--- src/rtl/fp16_sched_pkg.sv ---
// Shared widths and the in-flight tag type for the FP16 add/sub scheduler.
package fp16_sched_pkg;

  localparam int unsigned FP16_W   = 16;
  localparam int unsigned FLAGS_W  = 5;
  // Wide enough for the largest supported requester count (8).
  localparam int unsigned TAG_ID_W = 3;

  typedef struct packed {
    logic                valid;
    logic [TAG_ID_W-1:0] id;
  } tag_t;

endpackage

--- src/rtl/fp16_sched_tagpipe.sv ---
// Latency-deep {valid,id} shift register mirroring the FP16 unit's pipeline;
// exposes the tail tag and whether anything is in flight.
module fp16_sched_tagpipe
  import fp16_sched_pkg::*;
#(
  parameter int unsigned Latency = 4
) (
  input  logic clk_i,
  input  logic rst_ni,
  input  tag_t tag_i,
  output tag_t tail_o,
  output logic busy_o
);

  tag_t [Latency-1:0] pipe_q, pipe_d;

  always_comb begin
    pipe_d    = pipe_q;
    pipe_d[0] = tag_i;
    for (int unsigned s = 1; s < Latency; s++) begin
      pipe_d[s] = pipe_q[s-1];
    end
  end

  always_ff @(posedge clk_i) begin
    if (!rst_ni) begin
      pipe_q <= '0;
    end else begin
      pipe_q <= pipe_d;
    end
  end

  always_comb begin
    busy_o = 1'b0;
    for (int unsigned s = 0; s < Latency; s++) begin
      busy_o = busy_o | pipe_q[s].valid;
    end
  end

  assign tail_o = pipe_q[Latency-1];

endmodule

--- src/rtl/fp16_addsub_sched.sv ---
// Shares one pipelined FP16 add/sub unit between NREQ requesters and routes results back.
// Define FP16_SCHED_FIXED_PRIO_EN for fixed priority (lowest index wins) instead of round robin.
module fp16_addsub_sched
  import fp16_sched_pkg::*;
#(
  parameter int unsigned NREQ    = 4,
  parameter int unsigned LATENCY = 4,
  parameter int unsigned IDW     = $clog2(NREQ)
) (
  input  logic                   clk,
  input  logic                   rst,
  input  logic                   hold,
  input  logic [NREQ-1:0]        req_valid,
  input  logic [NREQ*FP16_W-1:0] req_a,
  input  logic [NREQ*FP16_W-1:0] req_b,
  input  logic [NREQ-1:0]        req_op,
  output logic [NREQ-1:0]        req_ready,
  output logic [FP16_W-1:0]      fpu_a,
  output logic [FP16_W-1:0]      fpu_b,
  output logic                   fpu_op,
  input  logic [FP16_W-1:0]      fpu_result,
  input  logic [FLAGS_W-1:0]     fpu_flags,
  output logic [NREQ-1:0]        rsp_valid,
  output logic [IDW-1:0]         rsp_id,
  output logic [FP16_W-1:0]      rsp_data,
  output logic [FLAGS_W-1:0]     rsp_flags,
  output logic                   busy
);

  logic [IDW-1:0]     win_id;
  logic               transfer;
  tag_t               tag_in, tail;
  logic               tail_ok;
  logic [IDW-1:0]     tail_id;
  logic [NREQ-1:0]    rsp_valid_d, rsp_valid_q;
  logic [IDW-1:0]     rsp_id_d, rsp_id_q;
  logic [FP16_W-1:0]  rsp_data_d, rsp_data_q;
  logic [FLAGS_W-1:0] rsp_flags_d, rsp_flags_q;

`ifndef FP16_SCHED_FIXED_PRIO_EN
  logic [IDW-1:0] ptr_q, ptr_d;
  logic [IDW-1:0] idx;
`endif

  // Grant: a winner exists only if some requester is valid and hold is low.
  always_comb begin
    transfer = 1'b0;
    win_id   = '0;
`ifdef FP16_SCHED_FIXED_PRIO_EN
    for (int i = int'(NREQ) - 1; i >= 0; i--) begin
      if (req_valid[i]) begin
        transfer = 1'b1;
        win_id   = IDW'(i);
      end
    end
`else
    idx = '0;
    for (int unsigned k = 0; k < NREQ; k++) begin
      idx = IDW'((32'(ptr_q) + k) % NREQ);
      if (!transfer && req_valid[idx]) begin
        transfer = 1'b1;
        win_id   = idx;
      end
    end
`endif
    if (hold) begin
      transfer = 1'b0;
    end
    req_ready = '0;
    if (transfer) begin
      req_ready[win_id] = 1'b1;
    end
  end

  always_comb begin
    fpu_a  = '0;
    fpu_b  = '0;
    fpu_op = 1'b0;
    for (int unsigned i = 0; i < NREQ; i++) begin
      if (transfer && (win_id == IDW'(i))) begin
        fpu_a  = req_a[i*FP16_W +: FP16_W];
        fpu_b  = req_b[i*FP16_W +: FP16_W];
        fpu_op = req_op[i];
      end
    end
  end

`ifndef FP16_SCHED_FIXED_PRIO_EN
  always_comb begin
    ptr_d = ptr_q;
    if (transfer) begin
      ptr_d = IDW'((32'(win_id) + 32'd1) % NREQ);
    end
  end

  always_ff @(posedge clk) begin
    if (!rst) begin
      ptr_q <= '0;
    end else begin
      ptr_q <= ptr_d;
    end
  end
`endif

  assign tag_in.valid = transfer;
  assign tag_in.id    = TAG_ID_W'(win_id);

  fp16_sched_tagpipe #(
    .Latency(LATENCY)
  ) u_tagpipe (
    .clk_i (clk),
    .rst_ni(rst),
    .tag_i (tag_in),
    .tail_o(tail),
    .busy_o(busy)
  );

  // Out-of-range ids cannot be issued; the guard keeps the decode well-defined.
  assign tail_ok = tail.valid && (32'(tail.id) < NREQ);
  assign tail_id = IDW'(tail.id);

  always_comb begin
    rsp_valid_d = '0;
    rsp_id_d    = rsp_id_q;
    rsp_data_d  = rsp_data_q;
    rsp_flags_d = rsp_flags_q;
    if (tail_ok) begin
      rsp_valid_d[tail_id] = 1'b1;
      rsp_id_d             = tail_id;
      rsp_data_d           = fpu_result;
      rsp_flags_d          = fpu_flags;
    end
  end

  always_ff @(posedge clk) begin
    if (!rst) begin
      rsp_valid_q <= '0;
      rsp_id_q    <= '0;
      rsp_data_q  <= '0;
      rsp_flags_q <= '0;
    end else begin
      rsp_valid_q <= rsp_valid_d;
      rsp_id_q    <= rsp_id_d;
      rsp_data_q  <= rsp_data_d;
      rsp_flags_q <= rsp_flags_d;
    end
  end

  assign rsp_valid = rsp_valid_q;
  assign rsp_id    = rsp_id_q;
  assign rsp_data  = rsp_data_q;
  assign rsp_flags = rsp_flags_q;

endmodule

--- config.mk ---
export PLATFORM = asap7
export DESIGN_NAME = fp16_addsub_sched
export DESIGN_NICKNAME = d
export VERILOG_FILES = /design/src/rtl/fp16_sched_pkg.sv /design/src/rtl/fp16_sched_tagpipe.sv /design/src/rtl/fp16_addsub_sched.sv
export SDC_FILE = /design/constraint.sdc
export NUM_CORES = 1
export LEC_CHECK = 0
export BUFFER_PORTS_ARGS = -buffer_cell BUFx4_ASAP7_75t_R
export CORE_AREA = 2 2 13.1 13.3
export CORNER = BC
export CTS_CLUSTER_SIZE = 16
export DETAILED_ROUTE_END_ITERATION = 12
export DIE_AREA = 0 0 15.1 15.3
export PLACE_DENSITY = 0.87
export SLEW_MARGIN = 20
export SYNTH_ARGS = -nofsm -noshare
export SYNTH_HDL_FRONTEND = slang
export SYNTH_SLANG_ARGS = --single-unit
export TNS_END_PERCENT = 5
--- constraint.sdc ---
# times in ps, capacitances in fF
create_clock -name clk -period 370 [get_ports clk]
set_input_delay 18.5 -clock clk [delete_from_list [all_inputs] [get_ports clk]]
set_output_delay 18.5 -clock clk [all_outputs]
set_load 5 [all_outputs]
# Word-level counts from Yosys, hierarchy flattened
# Index checks and enable logic that the tools add are counted.
[totals]
reg_bits = 45
latchBits = 0
ramBits = 0
romBits = 0
output_inout_bits = 65
elab_cells = 82
n_memories = 0
[classes]
add_sub_neg = 4
multipliers = 0
n_div = 0
magnitude_cmp = 9
n_eq_ne = 3
shift = 0
muxes = 34
bitwise_logic = 3
n_reduce_logical = 15
[ops]
columns = ["op", "count"]
rows = [
  ["$mux W16", 8],
  ["$lt A2 B3 Y1 const B", 6],
  ["$mux W1", 15],
  ["$logic_and A1 B1 Y1", 10],
  ["$bmux W1 S2", 4],
  ["$mux W2", 4],
  ["$add A2 B1 Y2 const B", 2],
  ["$add A2 B2 Y2 const B", 2],
  ["$demux W1 S2", 2],
  ["$eq A2 B2 Y1 const B", 2],
  ["$ge A2 B1 Y1 const B", 2],
  ["$mux W4", 1],
  ["$logic_not A1 Y1", 3],
  ["$lt A3 B3 Y1 const B", 1],
  ["$or A1 B1 Y1", 3],
  ["$eq A2 B1 Y1 const B", 1],
  ["$logic_not A2 Y1", 1],
  ["$reduce_and A2 Y1", 1],
]

# Logic depth before layout (Yosys ltp)
# Gate-level depths: netlist of run 1.
[logic_depth]
depth_word = 18
ltp_mapped = 8
ltp_nobuf = 5

# By module
# A second synthesis of run 1 with hierarchy kept.
[unflattened]
cells_unflattened = 478
area_unflattened_um2 = 54.879
[modules_own_cells]
columns = ["module", "n_inst", "cells_each", "area_per_inst_um2", "seq_area_each_um2"]
rows = [
  ["fp16_addsub_sched", 1, 427, 47.123, 8.456],
  ["fp16_sched_tagpipe", 1, 51, 7.757, 4.666],
]

# Least setup slack after synthesis of run 1
# Ideal clock, no wire load.
[synth_timing]
path_type = "register -> output"
start = "reg ptr_q[0]"
end = "out fpu_a[10]"
arrival_time_ps = 203.4
path_slack_ps = 148.1
stages_incl_launch_ff = 8
n_path_buf = 2
cell_sequence = "DFFHQNx1 -> INVx1 -> AND3x1 -> BUFx2 -> BUFx3 -> OA31x2 -> AO33x2 -> OR3x1"
[synth_between]
elab_chain_cells = 18
word_cells_on_any_way = 38
cone_classes = "add/sub (3); eq/ne (3); mux (21); reduce/logical (11)"
[synth_rtl]
columns = ["element", "line_no", "rtl"]
rows = [
  ["from (decl)", "fp16_addsub_sched.sv:41", "logic [IDW-1:0] ptr_q, ptr_d;"],
  ["from (signal assigned)", "fp16_addsub_sched.sv:100", "ptr_q <= ptr_d;"],
  ["parallel branches: the longest is 17 deep, another holds $add A2 B1 Y2", "-", ""],
  ["$mux W16 (*)", "fp16_addsub_sched.sv:80", "if (transfer && (win_id == IDW'(i))) begin"],
  ["to (decl)", "fp16_addsub_sched.sv:18", "output logic [FP16_W-1:0] fpu_a,"],
]
# Every way passes the cells marked *. The select of a mux whose other input is x is not followed.

# Worst setup path after layout of run 1
[layout_timing]
start = "reg ptr_q[1]"
end = "out fpu_b[10]"
[layout_between]
elab_chain_cells = 18
word_cells_on_any_way = 38
cone_classes = "add/sub (3); eq/ne (3); mux (21); reduce/logical (11)"
[layout_rtl]
columns = ["element", "line_no", "rtl"]
rows = [
  ["parallel branches: the longest is 17 deep, another holds $add A2 B1 Y2", "-", ""],
  ["$mux W16 (*)", "fp16_addsub_sched.sv:80", ""],
  ["to (decl)", "fp16_addsub_sched.sv:19", "output logic [FP16_W-1:0] fpu_b,"],
]
# Marked as above.

==> results of run 1 <==
-- cells in the mapped netlist --
cell | number | area share [%]
AND4x1 | 70 | 13
INVx1 | 45 | 3.7
AND3x1 | 43 | 7.0
BUFx2 | 43 | 5.8
DFFHQNx1 | 41 | 22
OA211x2 | 36 | 7.8
OR3x1 | 35 | 5.7
AO33x2 | 28 | 7.6
OA31x2 | 28 | 11
OR2x2 | 21 | 3.4
BUFx3 | 13 | 2.1
AND2x2 | 12 | 2.0
AO21x1 | 5 | 0.81
AO32x1 | 5 | 1.1
NAND2x1 | 5 | 0.81
BUFx12f | 3 | 1.5
BUFx6f | 3 | 0.81
AND2x4 | 2 | 0.54
BUFx4f | 2 | 0.43
OA21x2 | 2 | 0.38
AO221x1 | 1 | 0.27
AO221x2 | 1 | 0.30
AOI21x1 | 1 | 0.22
INVx2 | 1 | 0.11
NOR2x1 | 1 | 0.16
NOR3x1 | 1 | 0.30
OAI21x1 | 1 | 0.22
OR4x1 | 1 | 0.19
-- registers in the layout, indices dropped and copies added, names as in the netlist --
name and flops:
u_tagpipe.tail_o 3, rsp_data 16, ptr_q 2, u_tagpipe.pipe_d 9
rsp_flags 5, rsp_valid 4, rsp_id 2
-- cell type report --
type / count / area [um^2] / share of cell area (%)
clock buffers: 8 / 0.977 / 1.30
inverters: 46 / 2.03 / 2.70
multi-input cells: 299 / 34.1 / 45.4
flip-flops and latches: 41 / 12.0 / 15.9
well taps: 82 / 2.39 / 3.18
repair buffers: 233 / 23.7 / 31.5
-- worst paths after layout --
check	from	end	cells past startpoint
max	ptr_q[1]$_SDFFE_PN0P_	fpu_b[10]	5
min	rst	rsp_valid[3]$_SDFF_PN0_	2
max reg2reg	ptr_q[1]$_SDFFE_PN0P_	ptr_q[1]$_SDFFE_PN0P_	5
min reg2reg	u_tagpipe.tail_o[0]$_SDFF_PN0_	rsp_valid[2]$_SDFF_PN0_	1
-- worst max-delay path, stage by stage (launching register included) --
cell,delay [ps]
DFFHQNx1,59
OA211x2,41
OA21x2,57
AO33x2,60
OR3x1,20
BUFx4,22
-- cells by family after synthesis --
family / after synthesis / synth area share [%]
compound gates: 108 / 30.0
buf+inv: 110 / 14.4
flops: 41 / 22.2
simple gates: 191 / 33.3
-- report_power, final --
group	leakage (nW)	switching, mW	internal [mW]
combinational	45.1	0.156	0.167
clock	0.783	0.0545	0.0635
sequential	6.72	0.00381	0.173
total	52.6	0.214	0.403
-- per-layer routing --
metal	vias up	GRT usage, %
M7	-	0
M6	0	0
M5	0	4.76
M4	133	8.83
M3	560	16.4
M2	2765	17.5
M1	2082	-
-- cells in the final DEF, fill, tap and decap left out, drive strengths merged, types with 2 or more instances in the layout --
master  Yosys  routed
BUF        64     241
NAND2       5       5
OR3        35      35
OA211      36      36
AO33       28      28
OA21        2       2
AO21        5       5
INV        46      46
AO32        5       5
OA31       28      28
AND3       43      43
OR2        21      21
AND2       14      14
AO221       2       2
AND4       70      70
DFFHQN     41      41
-- stage by stage --
step | cell area (um^2) | hold slack [ps] | util, % | total power [mW] | cells
CTS | 75.2 | 12.3 | 61.6 | 0.617 | 709
global route | 75.2 | 13.5 | 61.6 | 0.633 | 709
global placement | 74.2 | 39.7 | 60.8 | 0.502 | 701
detailed placement | 74.2 | 40.8 | 60.8 | 0.504 | 701
floorplan | 53.8 | 32.4 | - | 0.403 | 450
finish | 75.2 | 13.5 | 61.6 | 0.617 | 709
==> impl_results.md, run 1 <==
* Worst VDD drop at 5.48 mV
* Setup Total Neg Slack at 0 ps
* Pin count of the biggest net entering global routing at 75
* Violation count after the first detailed-route iteration at 203
* Post-Syn Area at 53.8 um^2
* Worst setup SP type: flip-flop
* Leakage power at 52.6 nW
* Status: finished clean
* CP endpoint kind: primary output
* Grt ovf at 0
* Clock tree buffer depth at 2
* Ratio of cells with drive above 1 in the final layout at 59.3%
* Clock Latency Late Sink at 41 ps
* RSZ-0062 raised after global routing: no
* Vias in the first global route at 5169
* Final ANT Viol Nets at 0
* # rows at 41
* Wire length on M3 at 789 um
* Die area at 231 um^2
* Clk pin slew, worst setup/hold paths at 17 ps
* Yosys warns at 1
* # clock sinks at 41
* Die Width at 15.1 um
* Fin crit period at 343 ps
* Chip height at 15.3 um
* Hold Fails Final Rpt at 0
* Max Slew Vio Count at 0
* Area growth from synthesis to layout at 39.7%
* Final wirelength at 1.94 mm
* Setup bufs post-CTS at 0
* CTS Buf Count at 5
* Sequential-to-total area share from yosys stat at 22.2%
* H-tree depth at 2
* CP max FO at 55
* Initial Util at 44.1%
* Via-to-Cell Ratio at 7.81
* Detail Placement HPWL at 1.51 mm
* Core Area at 122 um^2
* Flop and latch count out of synthesis at 41
* Setup ws final at 27.0 ps
* Routed vias at 5540
* Synthesized instance count at 450
* Fill cells at 621
* CP arrival at 325 ps
* Routability-driven placement congestion ratio at 0.598
* F_max at 2920 MHz
* Drt first pass iters at 4
* Hold/Removal Path Class: in2reg
* WS Path Type: reg2out
* PortBufs at 224
* Mapped Nets at 610
* Post-synth cell types at 28
* I/O pin count at 225
* Least-Margin Pin Slew at 152 ps
* CTS tree: built
* Period utilization at 92.7%
* DRC viols at 0
* Max-slew headroom at 52.6%
* Final setup viols at 0
* Internal reg-to-reg setup slack at 111 ps
* Cts hold-fix bufs at 0
* Diode count at 0
* Syn avg cell area at 0.120 um^2
* Clock skew at 1.64 ps
* Root buffer cell: BUFx4
* Top layer used by detailed routing: M5
* Global Route Usage Sum at 9.52%
* Routed len/inst at 2.73 um
* Pwr dens at 8220 nW/um^2
* M2 wire length at 553 um
* Pre-CTS setup slack at 88.5 ps
* CP Data Required Time at 352 ps
* Max-cap violations at 0
* First-pass GRT wire length at 2.82 mm
* Nets at 786
* Quantity of gates resized following cts at 0
* M4 WL at 411 um
(Power assumes the default switching activity.)
==> inputs of run 2 (changes only) <==
--- a/config.mk
+++ b/config.mk
@@ -6,6 +6,7 @@
 export NUM_CORES = 1
 export LEC_CHECK = 0
 export BUFFER_PORTS_ARGS = -buffer_cell BUFx4_ASAP7_75t_R
+export CAP_MARGIN = 20
 export CORE_AREA = 2 2 13.1 13.3
 export CORNER = BC
 export CTS_CLUSTER_SIZE = 16
==> constraint.sdc (replaced) <==
# times in ps, capacitances in fF
create_clock -name clk -period 370 [get_ports clk]
set_input_delay 111 -clock clk [delete_from_list [all_inputs] [get_ports clk]]
set_output_delay 111 -clock clk [all_outputs]
set_load 5 [all_outputs]
==> run 2 against run 1 <==
  * The flow now finishes with violations (setup timing)
  * Maximum frequency is 15% lower
  * Largest cell class unchanged
  * Register-to-register slack better by 38 ps
  * Die area unchanged
  * Final cell count increased by 6.9%
  * Critical path type is now in2out
  * Largest power group unchanged
  * Via count grew 5.5%
  * Setup slack got worse by 59 ps
  * Wire length is 6.1% higher
  * Power is 12% higher
  * Clock skew hardly changed
  * Design area is 9.9% higher
==> impl_results.md, run 2 (synthesized netlist as in run 1, its figures left out) <==
* Status: complete, but fails checks
* Failing checks: setup timing
* M4 WL at 424 um (+3.2%)
* Drt first pass iters at 4 (unchanged)
* Nets at 835 (+6.2%)
* Max-slew headroom at 63.4% (+11 points)
* Final wirelength at 2.06 mm (+6.1%)
* M2 wire length at 607 um (+9.8%)
* First-pass GRT wire length at 2.94 mm (+4.1%)
* Die area at 231 um^2 (unchanged)
* Final ANT Viol Nets at 0 (unchanged)
* CP Cell Sequence: BUFx4 -> OR4x1 -> AND2x4 -> BUFx10 -> AND4x1 -> OR3x2 -> BUFx4
* Pwr dens at 8340 nW/um^2 (+1.5%)
* Wire length on M3 at 845 um (+7.1%)
* Hold WS at 39.9 ps (+26.4 ps)
* CP Data Required Time at 259 ps (-92 ps)
* Internal reg-to-reg setup slack at 149 ps (+38 ps)
* Max-cap violations at 0 (unchanged)
* DRC viols at 0 (unchanged)
* H-tree depth at 2 (unchanged)
* Hold Fails Final Rpt at 0 (unchanged)
* Detail Placement HPWL at 1.63 mm (+8.3%)
* Hold path endpoint: u_tagpipe.tail_o[0]$_SDFF_PN0_
* Diode count at 0 (unchanged)
* PortBufs at 224 (unchanged)
* Via-to-Cell Ratio at 7.71 (-1.3%)
* Violation count after the first detailed-route iteration at 259 (+28%)
* Fill cells at 562 (-9.5%)
* Worst VDD drop at 5.05 mV (-7.9%)
* Die Width at 15.1 um (unchanged)
* Cts hold-fix bufs at 0 (unchanged)
* CTS Buf Count at 5 (unchanged)
* Ratio of cells with drive above 1 in the final layout at 66.4% (+7.1 points)
* Chip height at 15.3 um (unchanged)
* Clock Latency Late Sink at 41 ps (about the same)
* Hold/Removal Path Class: reg2reg
* Worst Hold Depth at 2 (unchanged)
* Leakage power at 61.4 nW (+17%)
* Commonest non-fill, non-tap cell in the layout: BUFx4
* Final Util at 67.7% (+6.1 points)
* WS Path Type: in2out
* Slowest CP cell: OR4x1
* Design Area, Final at 82.6 um^2 (+9.9%)
* Worst setup SP type: primary input
* Reg-to-Reg End: ptr_q[1]$_SDFFE_PN0P_
* Fin cells at 758 (+6.9%)
* Reg2reg start: ptr_q[1]$_SDFFE_PN0P_
* Vias in the first global route at 5432 (+5.1%)
* RSZ-0062 raised after global routing: yes
* FF+latch area at 12.0 um^2 (unchanged)
* Max Slew Vio Count at 0 (unchanged)
* Routed len/inst at 2.71 um (-0.77%)
* CP max FO at 51 (-7.3%)
* Area occupied by multi-input gates at 34.7 um^2 (+1.7%)
* F_max at 2480 MHz (-15%)
* Grt ovf at 0 (unchanged)
* Pin count of the biggest net entering global routing at 52 (-31%)
* Area growth from synthesis to layout at 53.5%
* Cells on worst reg2reg path at 7 (+2)
* # clock sinks at 41 (unchanged)
* # rows at 41 (unchanged)
* Setup ws final at -32.4 ps (-59.4 ps)
* Cell Area, Placed at 79.6 um^2 (+7.4%)
* Most frequent CP cell: BUFx4
* CP endpoint kind: primary output
* Root buffer cell: BUFx4
* Least-Margin Pin Slew at 117 ps (-34.4 ps)
* Clk pin slew, worst setup/hold paths at 18 ps (about the same)
* Fin crit period at 402 ps (+59.4 ps)
* Hold Crit Start: u_tagpipe.pipe_d[12]$_SDFF_PN0_
* Worst path max stage delay at 36 ps (-24 ps)
* Core Area at 122 um^2 (unchanged)
* CP startpoint: req_valid[3]
* Most frequent cells in the layout: BUFx4 (203), AND4x1 (70), INVx1 (44)
* Routed vias at 5846 (+5.5%)
* I/O pin count at 225 (unchanged)
* Clock skew at 1.61 ps (-0.0291 ps)
* Initial Util at 44.1% (unchanged)
* Global Route Usage Sum at 9.83% (+0.31 points)
* CP arrival at 291 ps (-33 ps)
* Largest register FFs at 16 (unchanged)
* Clock tree buffer depth at 2 (unchanged)
* Total design power at 689 uW (+12%)
* Period utilization at 109% (+16 points)
* Final setup viols at 36 (+36)
* Routability-driven placement congestion ratio at 0.613 (+2.6%)
* Placed Instances at 745 (+6.3%)
* CTS tree: built
-- run 2: changes by cell type in the layout (fill, tap and decap cells not counted), sizes merged --
cell,change
AND2,+1
BUF,+48
-- run 2: worst max-delay path by stage --
| stage | to | slack [ps] | cells past startpoint |
|---|---|---|---|
| floorplan | fpu_a[13] | -8 | 8 |
| global placement | fpu_a[3] | -36 | 8 |
| detailed placement | fpu_a[3] | -37 | 8 |
| CTS | fpu_b[11] | -36 | 8 |
| global route | fpu_b[11] | -35 | 8 |
| finish | fpu_b[11] | -32 | 7 |
-- run 2: report_power, final --
part           switching, mW  total [mW]  internal [mW]
clock network         0.0537       0.126         0.0721
logic                  0.171       0.386          0.215
registers            0.00345       0.177          0.173
-- run 2: cell type report --
type | count | share of cell area [%]
inverter | 46 | 2.47
sequential | 41 | 14.5
multi-input combinational | 300 | 42.0
timing repair buffer | 281 | 36.9
tap | 82 | 2.89
clock buffer | 8 | 1.27
-- run 2: metrics by stage --
step / worst slack, ps / TNS (ps)
2_1_floorplan: -7.53 / -215
3_3_place_gp: -36.3 / -1157
3_5_place_dp: -36.6 / -1184
4_1_cts: -36.1 / -972
5_1_grt: -34.9 / -1080
6_report: -32.4 / -970
-- run 2: per-layer routing --
layer / track usage [%] / vias up / part of all wire, %
M5: 4.36 / 0 / 8.7
M4: 8.51 / 121 / 21
M6: 0 / 0 / 0
M3: 17.5 / 611 / 41
M7: 0 / - / 0
M1: - / 2181 / -
M2: 18.4 / 2933 / 30
-- run 2: worst max-delay path, delay by kind of cell --
kind | cells | cell delay, ps
simple gates | 4 | 103
buf+inv | 3 | 61
-- run 2: repair_timing --
action,CTS,global route
setup endpoints to repair,37,37
pin swaps,14,9
cloned,0,4
gates resized for setup,44,16
setup buffers,0,1
